[config.mk]
export PLATFORM = asap7
export DESIGN_NAME = bcd_scroll_display
export DESIGN_NICKNAME = d
export VERILOG_FILES = /design/src/rtl/display_pkg.sv /design/src/rtl/seg7_decode.sv /design/src/rtl/bcd_scroll_display.sv
export SDC_FILE = /design/constraint.sdc
export NUM_CORES = 1
export LEC_CHECK = 0
export CAP_MARGIN = 20
export CORE_MARGIN = 2
export CORE_UTILIZATION = 56
export CORNER = TC
export DETAILED_ROUTE_END_ITERATION = 7
export DONT_BUFFER_PORTS = 1
export PLACE_DENSITY = 0.77
export SLEW_MARGIN = 20
export SYNTH_ARGS = -nofsm -noshare
export SYNTH_HDL_FRONTEND = slang
export SYNTH_SLANG_ARGS = --single-unit
[constraint.sdc]
# times in ps, capacitances in fF
create_clock -name clk -period 370 [get_ports clk]
set_clock_uncertainty 20 [all_clocks]
set_input_delay 55.5 -clock clk [delete_from_list [all_inputs] [get_ports clk]]
set_output_delay 55.5 -clock clk [all_outputs]
set_load 5 [all_outputs]
[src/rtl/display_pkg.sv]
// display_pkg: shared constants and helpers for the scrolling BCD display.
//   - Active-high 7-segment patterns, bit order {a,b,c,d,e,f,g} (bit 6 = a).
//   - pos_width(): width of the window offset, at least 1 bit.
package display_pkg;

    localparam logic [6:0] SEG_0     = 7'b1111110;
    localparam logic [6:0] SEG_1     = 7'b0110000;
    localparam logic [6:0] SEG_2     = 7'b1101101;
    localparam logic [6:0] SEG_3     = 7'b1111001;
    localparam logic [6:0] SEG_4     = 7'b0110011;
    localparam logic [6:0] SEG_5     = 7'b1011011;
    localparam logic [6:0] SEG_6     = 7'b1011111;
    localparam logic [6:0] SEG_7     = 7'b1110000;
    localparam logic [6:0] SEG_8     = 7'b1111111;
    localparam logic [6:0] SEG_9     = 7'b1111011;
    localparam logic [6:0] SEG_MINUS = 7'b0000001;
    localparam logic [6:0] SEG_BLANK = 7'b0000000;

    // Offsets range over 0..nd-win, so nd-win+1 distinct values.
    function automatic int unsigned pos_width(input int unsigned nd, input int unsigned win);
        int unsigned span;
        span = nd - win + 1;
        return (span > 1) ? $clog2(span) : 1;
    endfunction

endpackage

[src/rtl/seg7_decode.sv]
// seg7_decode: combinational BCD nibble to active-high 7-segment pattern.
//   i_nib  [3:0]  BCD digit; values above 9 decode to blank.
//   o_seg  [6:0]  {a,b,c,d,e,f,g}, active-high.
module seg7_decode
    import display_pkg::*;
(
    input  logic [3:0] i_nib,
    output logic [6:0] o_seg
);

    always_comb begin
        o_seg = SEG_BLANK;
        case (i_nib)
            4'd0:    o_seg = SEG_0;
            4'd1:    o_seg = SEG_1;
            4'd2:    o_seg = SEG_2;
            4'd3:    o_seg = SEG_3;
            4'd4:    o_seg = SEG_4;
            4'd5:    o_seg = SEG_5;
            4'd6:    o_seg = SEG_6;
            4'd7:    o_seg = SEG_7;
            4'd8:    o_seg = SEG_8;
            4'd9:    o_seg = SEG_9;
            default: o_seg = SEG_BLANK;
        endcase
    end

endmodule

[src/rtl/bcd_scroll_display.sv]
// bcd_scroll_display: scrollable, time-multiplexed N-digit BCD display with sign.
//   clk, rst        clock; synchronous active-high reset
//   bcd_in, sign_in value captured on load (digit 0 = bcd_in[3:0])
//   load            capture pulse, also returns the window to offset 0
//   scroll_left     window toward more-significant digits (saturating)
//   scroll_right    window toward less-significant digits (saturating)
//   blank_lz        leading-zero blanking enable
//   segments        registered {a..g}, polarity set by ACTIVE_LOW
//   anode_active    registered one-hot anodes; [WIN] is the sign slot
//   window_pos      current window offset; at_left/at_right flag the limits
module bcd_scroll_display
    import display_pkg::*;
#(
    parameter int NUM_DIGITS  = 5,
    parameter int WIN         = 3,
    parameter int REFRESH_DIV = 250000,
    parameter int ACTIVE_LOW  = 1
)
(
    input  logic                                   clk,
    input  logic                                   rst,
    input  logic [4*NUM_DIGITS-1:0]                bcd_in,
    input  logic                                   sign_in,
    input  logic                                   load,
    input  logic                                   scroll_left,
    input  logic                                   scroll_right,
    input  logic                                   blank_lz,
    output logic [6:0]                             segments,
    output logic [WIN:0]                           anode_active,
    output logic [pos_width(NUM_DIGITS, WIN)-1:0]  window_pos,
    output logic                                   at_left,
    output logic                                   at_right
);

    localparam int unsigned PW     = pos_width(NUM_DIGITS, WIN);
    localparam int unsigned MAXPOS = NUM_DIGITS - WIN;
    localparam int unsigned CW     = $clog2(REFRESH_DIV);
    localparam int unsigned SW     = $clog2(WIN + 1);
    localparam logic        POL    = (ACTIVE_LOW != 0);

    logic [4*NUM_DIGITS-1:0] r_shadow;
    logic                    r_sign;
    logic [PW-1:0]           r_pos;
    logic [CW-1:0]           r_cnt;
    logic [SW-1:0]           r_slot;
    logic [6:0]              r_seg;
    logic [WIN:0]            r_anode;

    logic [NUM_DIGITS-1:0]   w_zero_from;
    int unsigned             w_idx;
    logic [3:0]              w_nib;
    logic                    w_lz_blank;
    logic [6:0]              w_dec_seg;
    logic [6:0]              w_seg;
    logic [WIN:0]            w_anode;

    // Shadow value and window offset; load outranks scrolling.
    always_ff @(posedge clk) begin
        if (rst) begin
            r_shadow <= '0;
            r_sign   <= 1'b0;
            r_pos    <= '0;
        end else if (load) begin
            r_shadow <= bcd_in;
            r_sign   <= sign_in;
            r_pos    <= '0;
        end else if (scroll_left && !scroll_right && r_pos != PW'(MAXPOS)) begin
            r_pos    <= r_pos + 1'b1;
        end else if (scroll_right && !scroll_left && r_pos != '0) begin
            r_pos    <= r_pos - 1'b1;
        end
    end

    // Refresh divider and slot index; never disturbed by load or scroll.
    always_ff @(posedge clk) begin
        if (rst) begin
            r_cnt  <= '0;
            r_slot <= '0;
        end else if (r_cnt == CW'(REFRESH_DIV - 1)) begin
            r_cnt  <= '0;
            r_slot <= (r_slot == SW'(WIN)) ? '0 : r_slot + 1'b1;
        end else begin
            r_cnt  <= r_cnt + 1'b1;
        end
    end

    // w_zero_from[i]: every shadow digit at index >= i is zero.
    always_comb begin
        w_idx      = 32'(r_pos) + 32'(r_slot);
        w_nib      = '0;
        w_lz_blank = 1'b0;
        for (int unsigned i = 0; i < NUM_DIGITS; i++) begin
            w_zero_from[i] = ((r_shadow >> (4 * i)) == '0);
        end
        for (int unsigned i = 0; i < NUM_DIGITS; i++) begin
            if (i == w_idx) begin
                w_nib      = r_shadow[4*i +: 4];
                w_lz_blank = blank_lz && (i != 0) && w_zero_from[i];
            end
        end
    end

    seg7_decode u_dec (
        .i_nib (w_nib),
        .o_seg (w_dec_seg)
    );

    always_comb begin
        w_seg   = SEG_BLANK;
        w_anode = '0;
        for (int unsigned k = 0; k <= WIN; k++) begin
            w_anode[k] = (32'(r_slot) == k);
        end
        if (32'(r_slot) == WIN) begin
            w_seg = r_sign ? SEG_MINUS : SEG_BLANK;
        end else if (!w_lz_blank) begin
            w_seg = w_dec_seg;
        end
    end

    always_ff @(posedge clk) begin
        if (rst) begin
            r_seg   <= {7{POL}};
            r_anode <= {(WIN+1){POL}};
        end else begin
            r_seg   <= w_seg ^ {7{POL}};
            r_anode <= w_anode ^ {(WIN+1){POL}};
        end
    end

    assign segments     = r_seg;
    assign anode_active = r_anode;
    assign window_pos   = r_pos;
    assign at_left      = (r_pos == PW'(MAXPOS));
    assign at_right     = (r_pos == '0);

endmodule
==> metrics.txt, run 1 <==
largest driver fanout on the critical path 6; placer congestion estimate 0.555; antenna viol nets, final 0; all-layer global routing usage 0.0534; Net count, final 382; Net Count, Synth 322; cell occurring most often along the worst timing path OR3x2; via count of the first global-routing pass 2459; CP Data Arrival Time 402 ps; total of warnings raised by yosys 1; Pwr Total 0.342 mW; mean area per synthesized cell 0.129 sq um; Layout area overhead 19.1%; number of buffer cells added on primary ports 0; Root Buffer BUFx2; Max-cap violations 0; wire length per cell 1.73 microns; H-Tree Level Count 2; Hold Violations, Final 0; Top FF cell, synth DFFHQNx1; clock tree from TritonCTS done; required time of the critical path 402 ps; top area cells in the synthesized netlist DFFHQNx1 42%, NAND2x1 9.9%, OA211x2 7.1%; crit share post-route 1.00; Worst Setup Slack post-DPL -13.7 ps; violations in the final reports negative setup slack; cells along the critical path NOR2x2 -> FAx1 -> INVx1 -> OR3x2 -> BUFx6f -> OAI22x1 -> OR3x2 -> OR2x6 -> OAI21x1 -> OA22x2; result of the run finished with violations; Pre-Repair DR Iteration Count 4; total global routing overflow 0; Rows 29; clk slew on worst S/H paths 44 ps; DR iter-0 viols 86; overall routed net length 714 microns; worst min path class input pin to register; first-pass GRT wire length 1090 microns; boundary pin count 42; antenna fix cells 0; deepest clock path buffer count 2; worst-margin pin slew 149 ps; vertical extent of the die 12.2 microns; fill cell count 314; clock latency of the later-clocked register in the worst-skew pair 60 ps; fraction of layout cells with a size suffix above 1 0.408; clock period minus final worst setup slack 371 ps; most repeated cell in the gate-level netlist after synthesis DFFHQNx1; Slowest cell on crit path DFFHQNx1; Hold WS 7.08 ps; utilization after layout 0.707; synthesized instance count 294; portion of synthesized cell area occupied by the leading cell type 0.415; top cells by count, synth 54 x DFFHQNx1, 43 x NAND2x1, 28 x INVx1, 23 x OA211x2, 21 x OR3x1; per-cell via count in the routed design 6.65; proportion of synthesized chip area in sequential cells 0.415; Yosys reg bits 54; fin worst setup slack -0.904 ps; placed insts 357; total die area 150 sq um; count of final setup violators 1; total clock buffers created by CTS 5; Static Leak 40.9 nW; cell area after synthesis 37.9 sq um; Critical Path End Type register; power density over the cells 7580 mW/mm^2; via total after detailed routing 2747; CP peak stage delay 70 ps; f_max 2.70 GHz; setup repair after global routing missed its margin true; post-detailed-route DRC marker count 0; kind of start point of the critical path register; total half-perimeter wirelength after legalization and detailed placement 497 microns; Core ar. 63.8 sq um; CTS Sinks 54; pin count of the biggest net entering global routing 29; Cell Count, Final, Fillers Out 413; floorplan die width 12.2 microns; Netlist cell types 25; worst slew margin relative to its limit 0.535; Async SR Flop Fraction 0; cell taking the most area after synthesis DFFHQNx1; effective utilization at floorplan 0.594; maximum vdd ir drop 2.02 mV; final slew viol count 0; Critical Setup Path Class register to register
==> flip-flops by register name (all words and copies together) (netlist names) <==
signal        flops
anode_active      4
window_pos        2
segments          7
r_slot            2
r_sign            1
r_shadow         20
r_cnt            18
==> cells by family after synthesis <==
logic type | share of synthesized area
AND/OR/NAND/NOR | 0.308
AO/OA/AOI/OAI | 0.170
flip-flops | 0.415
buffers and inverters | 0.0630
XOR/XNOR | 0.0380
adder cells (fa/ha/maj) | 0.00538
==> cell type report <==
class,count,area [sq um],area share
Clock buffer,7,0.773,0.0171
Clock inverter,1,0.0729,0.00161
Inverter,28,1.28,0.0284
Multi-Input combinational cell,196,20.1,0.444
Sequential cell,54,15.7,0.349
Tap cell,58,1.69,0.0374
Timing Repair Buffer,69,5.54,0.123
==> cells in the final DEF, fill, tap and decap left out, types with 3 or more instances in the layout <==
cell type	synthesis	layout
OR3x2	0	4
AND4x1	6	6
OR3x1	21	17
AO33x2	3	3
INVx1	28	25
OR4x1	4	4
XNOR2x2	3	3
OAI22x1	5	5
AO21x1	13	13
BUFx2	16	51
OA211x2	23	23
BUFx3	0	20
OR2x2	7	6
AND3x1	19	19
OA21x2	5	5
NAND2x1	43	43
XOR2x2	6	6
NOR2x1	11	10
OAI21x1	5	5
AND2x2	12	11
BUFx6f	0	3
DFFHQNx1	54	54
==> routing by layer <==
layer,GRT usage,wire [microns]
M3,0.0972,322
M5,0.0161,31
M6,0,0
M2,0.116,284
M7,0,0
M4,0.0319,76
==> per-stage QoR <==
stage / cell area, sq um / setup TNS (ps)
3_5_place_dp: 40.8 / -54.5
4_1_cts: 44.0 / 0
3_3_place_gp: 40.8 / -28.9
5_1_grt: 45.2 / -38.4
2_1_floorplan: 38.5 / -76.7
6_report: 45.2 / -0.904
==> critical path, delay by kind of cell (launching register included) <==
family                   cells  cell delay (ps)
AND/OR/NAND/NOR              4              125
flip-flops                   1               70
adder cells (fa/ha/maj)      1               61
AO/OA/AOI/OAI                3               44
buffers and inverters        2               43
==> power breakdown <==
part / switching, mW / leakage (nW) / internal (mW)
clock network: 0.0537 / 1.03 / 0.0376
logic: 0.0301 / 27.8 / 0.0317
registers: 0.00714 / 12.1 / 0.182
total: 0.0909 / 40.9 / 0.251
==> path summary, 6_finish.rpt <==
kind,start,end,slack (ps),cells past startpoint
setup reg to reg,window_pos[0],segments[0],-0.9,10
setup / recovery,window_pos[0],segments[0],-0.9,10
hold reg to reg,r_sign,segments[0],44,1
hold / removal,scroll_left,window_pos[1],7,3
==> repair_timing <==
action,CTS,global route
setup endpoints to repair,6,7
gates resized for setup,3,0
endpoints found under the hold margin,27,14
hold buffers,32,14
setup buffers,0,2
pin swaps,1,10
Note: power is estimated with default switching activity, not from simulation.
==> run 2, diff against run 1 <==
--- a/config.mk
+++ b/config.mk
@@ -11,7 +11,7 @@
 export CORNER = TC
 export DETAILED_ROUTE_END_ITERATION = 7
 export DONT_BUFFER_PORTS = 1
-export PLACE_DENSITY = 0.77
+export PLACE_DENSITY = 0.88
 export SLEW_MARGIN = 20
 export SYNTH_ARGS = -nofsm -noshare
 export SYNTH_HDL_FRONTEND = slang
==> metrics.txt, run 2 (synthesis gave the netlist of run 1 again) <==
all-layer global routing usage 0.0540 (was 0.0534); Static Leak 40.3 nW (was 40.9 nW); most frequent standard cell in the layout excluding fill and tap cells DFFHQNx1 (unchanged); Logic pwr share 0.175 (was 0.181); overall routed net length 717 microns (was 714 microns); Layout area overhead 18.3% (was 19.1%); crit share post-route 0.997 (was 1.00); startpoint of the most critical setup path window_pos[0] (unchanged); Pwr Total 0.345 mW (was 0.342 mW); number of buffer cells added on primary ports 0 (unchanged); Setup Total Neg Slack 0 ps (was -0.904 ps); internal power summed over all cells 0.256 mW (was 0.251 mW); antenna viol nets, final 0 (unchanged); total global routing overflow 0 (unchanged); maximum vdd ir drop 2.42 mV (was 2.02 mV); first-pass GRT wire length 1100 microns (was 1090 microns); DR WL M3 341 microns (was 322 microns); start point of the worst min-delay path bcd_in[19] (was scroll_left); CTS Sinks 54 (unchanged); end of the critical path segments[2] (was segments[0]); Net count, final 379 (was 382); cells along the critical path NOR2x2 -> FAx1 -> INVx1 -> OR3x2 -> OAI22x1 -> OR3x1 -> OR2x6 -> OA21x2 -> OR3x1 (was NOR2x2 -> FAx1 -> INVx1 -> OR3x2 -> BUFx6f -> OAI22x1 -> OR3x2 -> OR2x6 -> OAI21x1 -> OA22x2); worst-margin pin slew 154 ps (was 149 ps); startpoint of the worst register-to-register path window_pos[0] (unchanged); vertical extent of the die 12.2 microns (unchanged); worst path bufs/invs 1 (was 2); M2 Wirelength 261 microns (was 284 microns); total clock buffers created by CTS 5 (unchanged); register with the most flip-flops r_shadow (unchanged); H-Tree Level Count 2 (unchanged); clock period minus final worst setup slack 369 ps (was 371 ps); final slew viol count 0 (unchanged); Cell Count, Final, Fillers Out 409 (was 413); number of gates on the worst path with buffers counted 9 (was 10); Switching Fraction 0.257 (was 0.266); pin count of the biggest net entering global routing 28 (was 29); fraction of layout cells with a size suffix above 1 0.405 (was 0.408); sequential group share of total power 0.549 (was 0.553); required time of the critical path 396 ps (was 402 ps); via count of the first global-routing pass 2425 (was 2459); CP peak stage delay 70 ps (about the same); Worst Reg2Reg Path Length in Cells 9 (was 10); cell occurring most often along the worst timing path OR3x1 (was OR3x2); per-cell via count in the routed design 6.79 (was 6.65); via total after detailed routing 2777 (was 2747); wire length per cell 1.75 microns (was 1.73 microns); clk slew on worst S/H paths 49 ps (was 44 ps); switching pwr 0.0887 mW (was 0.0909 mW); utilization after layout 0.703 (was 0.707); worst slew margin relative to its limit 0.519 (was 0.535); commonest non-fill, non-tap cells in the layout 54 x DFFHQNx1, 50 x BUFx2, 43 x NAND2x1 (was 54 x DFFHQNx1, 51 x BUFx2, 43 x NAND2x1); portion of total power attributed to the clock network 0.276 (was 0.267); total die area 150 sq um (unchanged); Root Buffer BUFx2 (unchanged); Core ar. 63.8 sq um (unchanged); result of the run complete, no violations (was finished with violations); power density over the cells 7680 mW/mm^2 (was 7580 mW/mm^2); Worst Setup Slack post-DPL -7.40 ps (was -13.7 ps); setup repair after global routing missed its margin true (unchanged); fill cell count 270 (was 314); placed insts 356 (was 357); floorplan die width 12.2 microns (unchanged); effective utilization at floorplan 0.594 (unchanged); Max-cap violations 0 (unchanged); DR iter-0 viols 107 (was 86); WL M4 90 microns (was 76 microns); fin worst setup slack 1.02 ps (was -0.904 ps); largest driver fanout on the critical path 6 (unchanged); Rows 29 (unchanged); post-detailed-route DRC marker count 0 (unchanged); worst min path class input pin to register (unchanged); clock tree from TritonCTS done (unchanged); total half-perimeter wirelength after legalization and detailed placement 513 microns (was 497 microns); Slowest cell on crit path DFFHQNx1 (unchanged); placer congestion estimate 0.540 (was 0.555); antenna fix cells 0 (unchanged); reg-to-reg setup timing slack 1 ps (was -0.9 ps); Hold Violations, Final 0 (unchanged); f_max 2.71 GHz (was 2.70 GHz); Critical Path End Type register (unchanged); Largest delay share family, worst path simple AND/OR/NAND/NOR gates (unchanged); kind of start point of the critical path register (unchanged); clock latency of the later-clocked register in the worst-skew pair 59 ps (was 60 ps); Pre-Repair DR Iteration Count 4 (unchanged); count of final setup violators 0 (was 1); Largest register FFs 20 (unchanged); endpoint of the worst-slack reg-to-reg timing path segments[2] (was segments[0]); boundary pin count 42 (unchanged); deepest clock path buffer count 2 (unchanged); CP Data Arrival Time 395 ps (was 402 ps); Critical Setup Path Class register to register (unchanged)
-- run 2: cell count changes in the layout (fill, tap and decap cells not counted), sizes merged --
| cell | change |
|---|---|
| BUF | -3 |
| INV | -1 |
-- run 2: metrics by stage --
| stage | cell area [sq um] | hold WS, ps |
|---|---|---|
| final | 44.9 | 2.50 |
| after global routing | 44.9 | 0.393 |
| after CTS | 43.2 | 0.430 |
| after detailed placement | 40.5 | 48.9 |
| after global placement | 40.5 | 48.8 |
| after floorplan | 38.5 | 41.9 |
-- run 2: worst min-delay path by stage --
stage | to | cells past startpoint
after global routing | r_shadow[19] | 2
final | r_shadow[19] | 2
after detailed placement | r_cnt[16] | 2
after floorplan | segments[0] | 1
after global placement | r_cnt[16] | 2
after CTS | r_shadow[11] | 2
-- run 2: power by group through the flow --
stage / sequential (mW) / clock [mW] / combinational [mW]
3_5_place_dp: 0.197 / 0 / 0.0511
2_1_floorplan: 0.197 / 0 / 0.0473
4_1_cts: 0.189 / 0.0946 / 0.0558
6_report: 0.189 / 0.0951 / 0.0604
3_3_place_gp: 0.197 / 0 / 0.0505
5_1_grt: 0.190 / 0.0987 / 0.0630
-- run 2: final cells by class --
| type | instances | area [sq um] | share of cell area |
|---|---|---|---|
| inverters | 28 | 1.28 | 0.0286 |
| well taps | 58 | 1.69 | 0.0377 |
| multi-input cells | 196 | 20.1 | 0.448 |
| clock buffers | 7 | 0.875 | 0.0195 |
| repair buffers | 66 | 5.19 | 0.116 |
| flip-flops and latches | 54 | 15.7 | 0.351 |
-- run 2: layer usage --
layer  share of wire  up-vias  GRT usage
M2              0.36     1459      0.117
M1                 -     1117          -
M6                 0        0          0
M4              0.13       22     0.0279
M5             0.032        0     0.0153
M3              0.48      179      0.103
M7                 0        -          0
-- run 2: timing repair --
| action | CTS | global route |
|---|---|---|
| pin swaps | 0 | 5 |
| hold buffers | 25 | 19 |
| setup buffers | 0 | 2 |
| endpoints found under the hold margin | 27 | 19 |
| cloned | 0 | 0 |
| endpoints found under the setup margin | 7 | 6 |
| resized for setup | 2 | 3 |
==> run 3, diff against run 2 <==
--- a/config.mk
+++ b/config.mk
@@ -5,13 +5,15 @@
 export SDC_FILE = /design/constraint.sdc
 export NUM_CORES = 1
 export LEC_CHECK = 0
+export ABC_AREA = 1
 export CAP_MARGIN = 20
 export CORE_MARGIN = 2
-export CORE_UTILIZATION = 56
+export CORE_UTILIZATION = 57
 export CORNER = TC
 export DETAILED_ROUTE_END_ITERATION = 7
 export DONT_BUFFER_PORTS = 1
-export PLACE_DENSITY = 0.88
+export PLACE_DENSITY = 0.89
+export RECOVER_POWER = 100
 export SLEW_MARGIN = 20
 export SYNTH_ARGS = -nofsm -noshare
 export SYNTH_HDL_FRONTEND = slang
==> metrics.txt, run 3 <==
result of the run finished with violations (was complete, no violations); violations in the final reports negative setup slack; total global routing overflow 0 (unchanged); endpoint of the worst-slack reg-to-reg timing path segments[5] (was segments[2]); f_max 2.69 GHz (was 2.71 GHz); utilization after layout 0.684 (was 0.703); effective utilization at floorplan 0.592 (was 0.594); register with the most flip-flops r_shadow (unchanged); Layout area overhead 15.7% (was 18.3%); clock period minus final worst setup slack 372 ps (was 369 ps); total clock buffers created by CTS 5 (unchanged); Net Count, Synth 367 (was 322); Slowest cell on crit path DFFHQNx1 (unchanged); commonest non-fill, non-tap cells in the layout 59 x INVx1, 55 x BUFx2, 54 x DFFHQNx1 (was 54 x DFFHQNx1, 50 x BUFx2, 43 x NAND2x1); power density over the cells 7130 mW/mm^2 (was 7680 mW/mm^2); most frequent standard cell in the layout excluding fill and tap cells INVx1 (was DFFHQNx1); Root Buffer BUFx2 (unchanged); synthesized instance count 339 (was 294); via total after detailed routing 2922 (was 2777); H-Tree Level Count 2 (unchanged); maximum vdd ir drop 2.08 mV (was 2.42 mV); CTS Sinks 54 (unchanged); cell occurring most often along the worst timing path NAND2x2 (was OR3x1); fin worst setup slack -2.13 ps (was 1.02 ps); Critical Path End Type register (unchanged); startpoint of the most critical setup path window_pos[0] (unchanged); mean area per synthesized cell 0.124 sq um (was 0.129 sq um); Largest register FFs 20 (unchanged); Pwr Total 0.346 mW (was 0.345 mW); Rows 31 (was 29); top area cells in the synthesized netlist DFFHQNx1 38%, OA21x2 9.5%, NAND2x1 8.3% (was DFFHQNx1 42%, NAND2x1 9.9%, OA211x2 7.1%); reg-to-reg setup timing slack -2 ps (was 1 ps); top cells by count, synth 60 x INVx1, 54 x DFFHQNx1, 40 x NAND2x1, 39 x OA21x2, 29 x NOR2x1 (was 54 x DFFHQNx1, 43 x NAND2x1, 28 x INVx1, 23 x OA211x2, 21 x OR3x1); proportion of synthesized chip area in sequential cells 0.375 (was 0.415); Async SR Flop Fraction 0 (unchanged); floorplan die width 12.6 microns (was 12.2 microns); per-cell via count in the routed design 6.37 (was 6.79); Max-cap violations 0 (unchanged); via count of the first global-routing pass 2760 (was 2425); Setup Total Neg Slack -5.39 ps (was 0 ps); clock tree from TritonCTS done (unchanged); Hold Violations, Final 0 (unchanged); cell area after synthesis 42.0 sq um (was 37.9 sq um); Worst Reg2Reg Path Length in Cells 13 (was 9); placed insts 403 (was 356); CP peak stage delay 69 ps (was 70 ps); fill cell count 336 (was 270); startpoint of the worst register-to-register path window_pos[0] (unchanged); worst-margin pin slew 178 ps (was 154 ps); portion of synthesized cell area occupied by the leading cell type 0.375 (was 0.415); kind of start point of the critical path register (unchanged); pin count of the biggest net entering global routing 26 (was 28); Hold WS 5.61 ps (was 2.50 ps); Cell Count, Final, Fillers Out 459 (was 409); Yosys reg bits 54 (unchanged); count of final setup violators 4 (was 0); antenna viol nets, final 0 (unchanged); Netlist cell types 31 (was 25); vertical extent of the die 12.6 microns (was 12.2 microns); start point of the worst min-delay path bcd_in[8] (was bcd_in[19]); required time of the critical path 393 ps (was 396 ps); total of warnings raised by yosys 1 (unchanged); Critical Setup Path Class register to register (unchanged); clock latency of the later-clocked register in the worst-skew pair 60 ps (was 59 ps); first-pass GRT wire length 1280 microns (was 1100 microns); Cells on Worst Hold Path 3 (was 2); final slew viol count 0 (unchanged); Pre-Repair DR Iteration Count 4 (unchanged); clk slew on worst S/H paths 49 ps (about the same); wire length per cell 1.70 microns (was 1.75 microns); deepest clock path buffer count 2 (unchanged); worst min path class input pin to register (unchanged); placer congestion estimate 0.546 (was 0.540); total half-perimeter wirelength after legalization and detailed placement 555 microns (was 513 microns); Static Leak 42.3 nW (was 40.3 nW); total die area 158 sq um (was 150 sq um); Net count, final 425 (was 379); boundary pin count 42 (unchanged); largest driver fanout on the critical path 5 (was 6); post-detailed-route DRC marker count 0 (unchanged); Core ar. 71.0 sq um (was 63.8 sq um); number of buffer cells added on primary ports 0 (unchanged); all-layer global routing usage 0.0604 (was 0.0540); CP Data Arrival Time 395 ps (about the same); cells along the critical path NOR2x2 -> FAx1 -> BUFx3 -> AOI21x1 -> NAND2x2 -> NOR2x1 -> NOR2x1 -> NAND2x2 -> INVx1 -> NAND2x1 -> NAND2x2 -> BUFx3 -> NAND2x1 (was NOR2x2 -> FAx1 -> INVx1 -> OR3x2 -> OAI22x1 -> OR3x1 -> OR2x6 -> OA21x2 -> OR3x1); worst slew margin relative to its limit 0.444 (was 0.519); most repeated cell in the gate-level netlist after synthesis INVx1 (was DFFHQNx1); crit share post-route 1.01 (was 0.997); Top FF cell, synth DFFHQNx1 (unchanged); end of the critical path segments[5] (was segments[2]); DR iter-0 viols 85 (was 107); antenna fix cells 0 (unchanged); setup repair after global routing missed its margin true (unchanged); cell taking the most area after synthesis DFFHQNx1 (unchanged); fraction of layout cells with a size suffix above 1 0.363 (was 0.405); overall routed net length 780 microns (was 717 microns)
run 3: how the worst min path moves through the flow:
stage	end	slack (ps)
floorplan	segments[0]	42
global placement	r_cnt[14]	44
detailed placement	r_cnt[14]	45
CTS	r_shadow[11]	6
global route	r_shadow[2]	1
finish	r_shadow[8]	6
run 3: cells by family (layout without fill, tap and decap cells):
family	count (synthesis)	count (layout)	share of synthesized area
AND/OR/NAND/NOR	125	125	0.301
AO/OA/AOI/OAI	79	79	0.205
buffers and inverters	74	132	0.0906
flip-flops	54	54	0.375
XOR/XNOR	6	6	0.0229
adder cells (fa/ha/maj)	1	1	0.00486
run 3: metrics by stage:
step	setup WS (ps)	cell area, sq um
global placement	-8.43	44.1
global route	-23.6	48.6
CTS	-2.44	48.5
floorplan	-26.9	42.2
finish	-2.13	48.6
detailed placement	-12.1	44.1
run 3: report_power, final:
part	switching (mW)	total (mW)	internal (mW)	leakage [nW]
combinational	0.0356	0.0650	0.0294	29.1
clock	0.0529	0.0961	0.0432	1.13
sequential	0.00505	0.185	0.180	12.1
run 3: worst max-delay path, delay by kind of cell (launching register included):
family / cells / cell delay (ps)
AOI/OAI and AO/OA: 1 / 18
adders and majority gates: 1 / 54
buffers and inverters: 3 / 64
DFF: 1 / 69
and+or+nand+nor: 8 / 129
run 3: area by class of cell:
cell class | instances | area [sq um] | area share
inverter | 62 | 2.84 | 0.0585
timing repair buffer | 63 | 4.80 | 0.0988
multi-input combinational | 211 | 22.5 | 0.463
tap | 62 | 1.81 | 0.0372
clock buffer | 7 | 0.875 | 0.0180
sequential | 54 | 15.7 | 0.324
run 3: layer usage:
layer	wire (microns)	vias up	track usage
M7	0	-	0
M6	0	0	0
M2	293	1537	0.130
M5	22	0	0.0186
M1	-	1188	-
M3	376	176	0.121
M4	88	21	0.0248
run 3: timing repair:
action | in CTS | in global routing
gates resized for setup | 1 | 0
pin swaps | 6 | 5
setup buffers | 3 | 1
hold buffers | 45 | 0
endpoints found under the setup margin | 7 | 7
endpoints found under the hold margin | 28 | 0
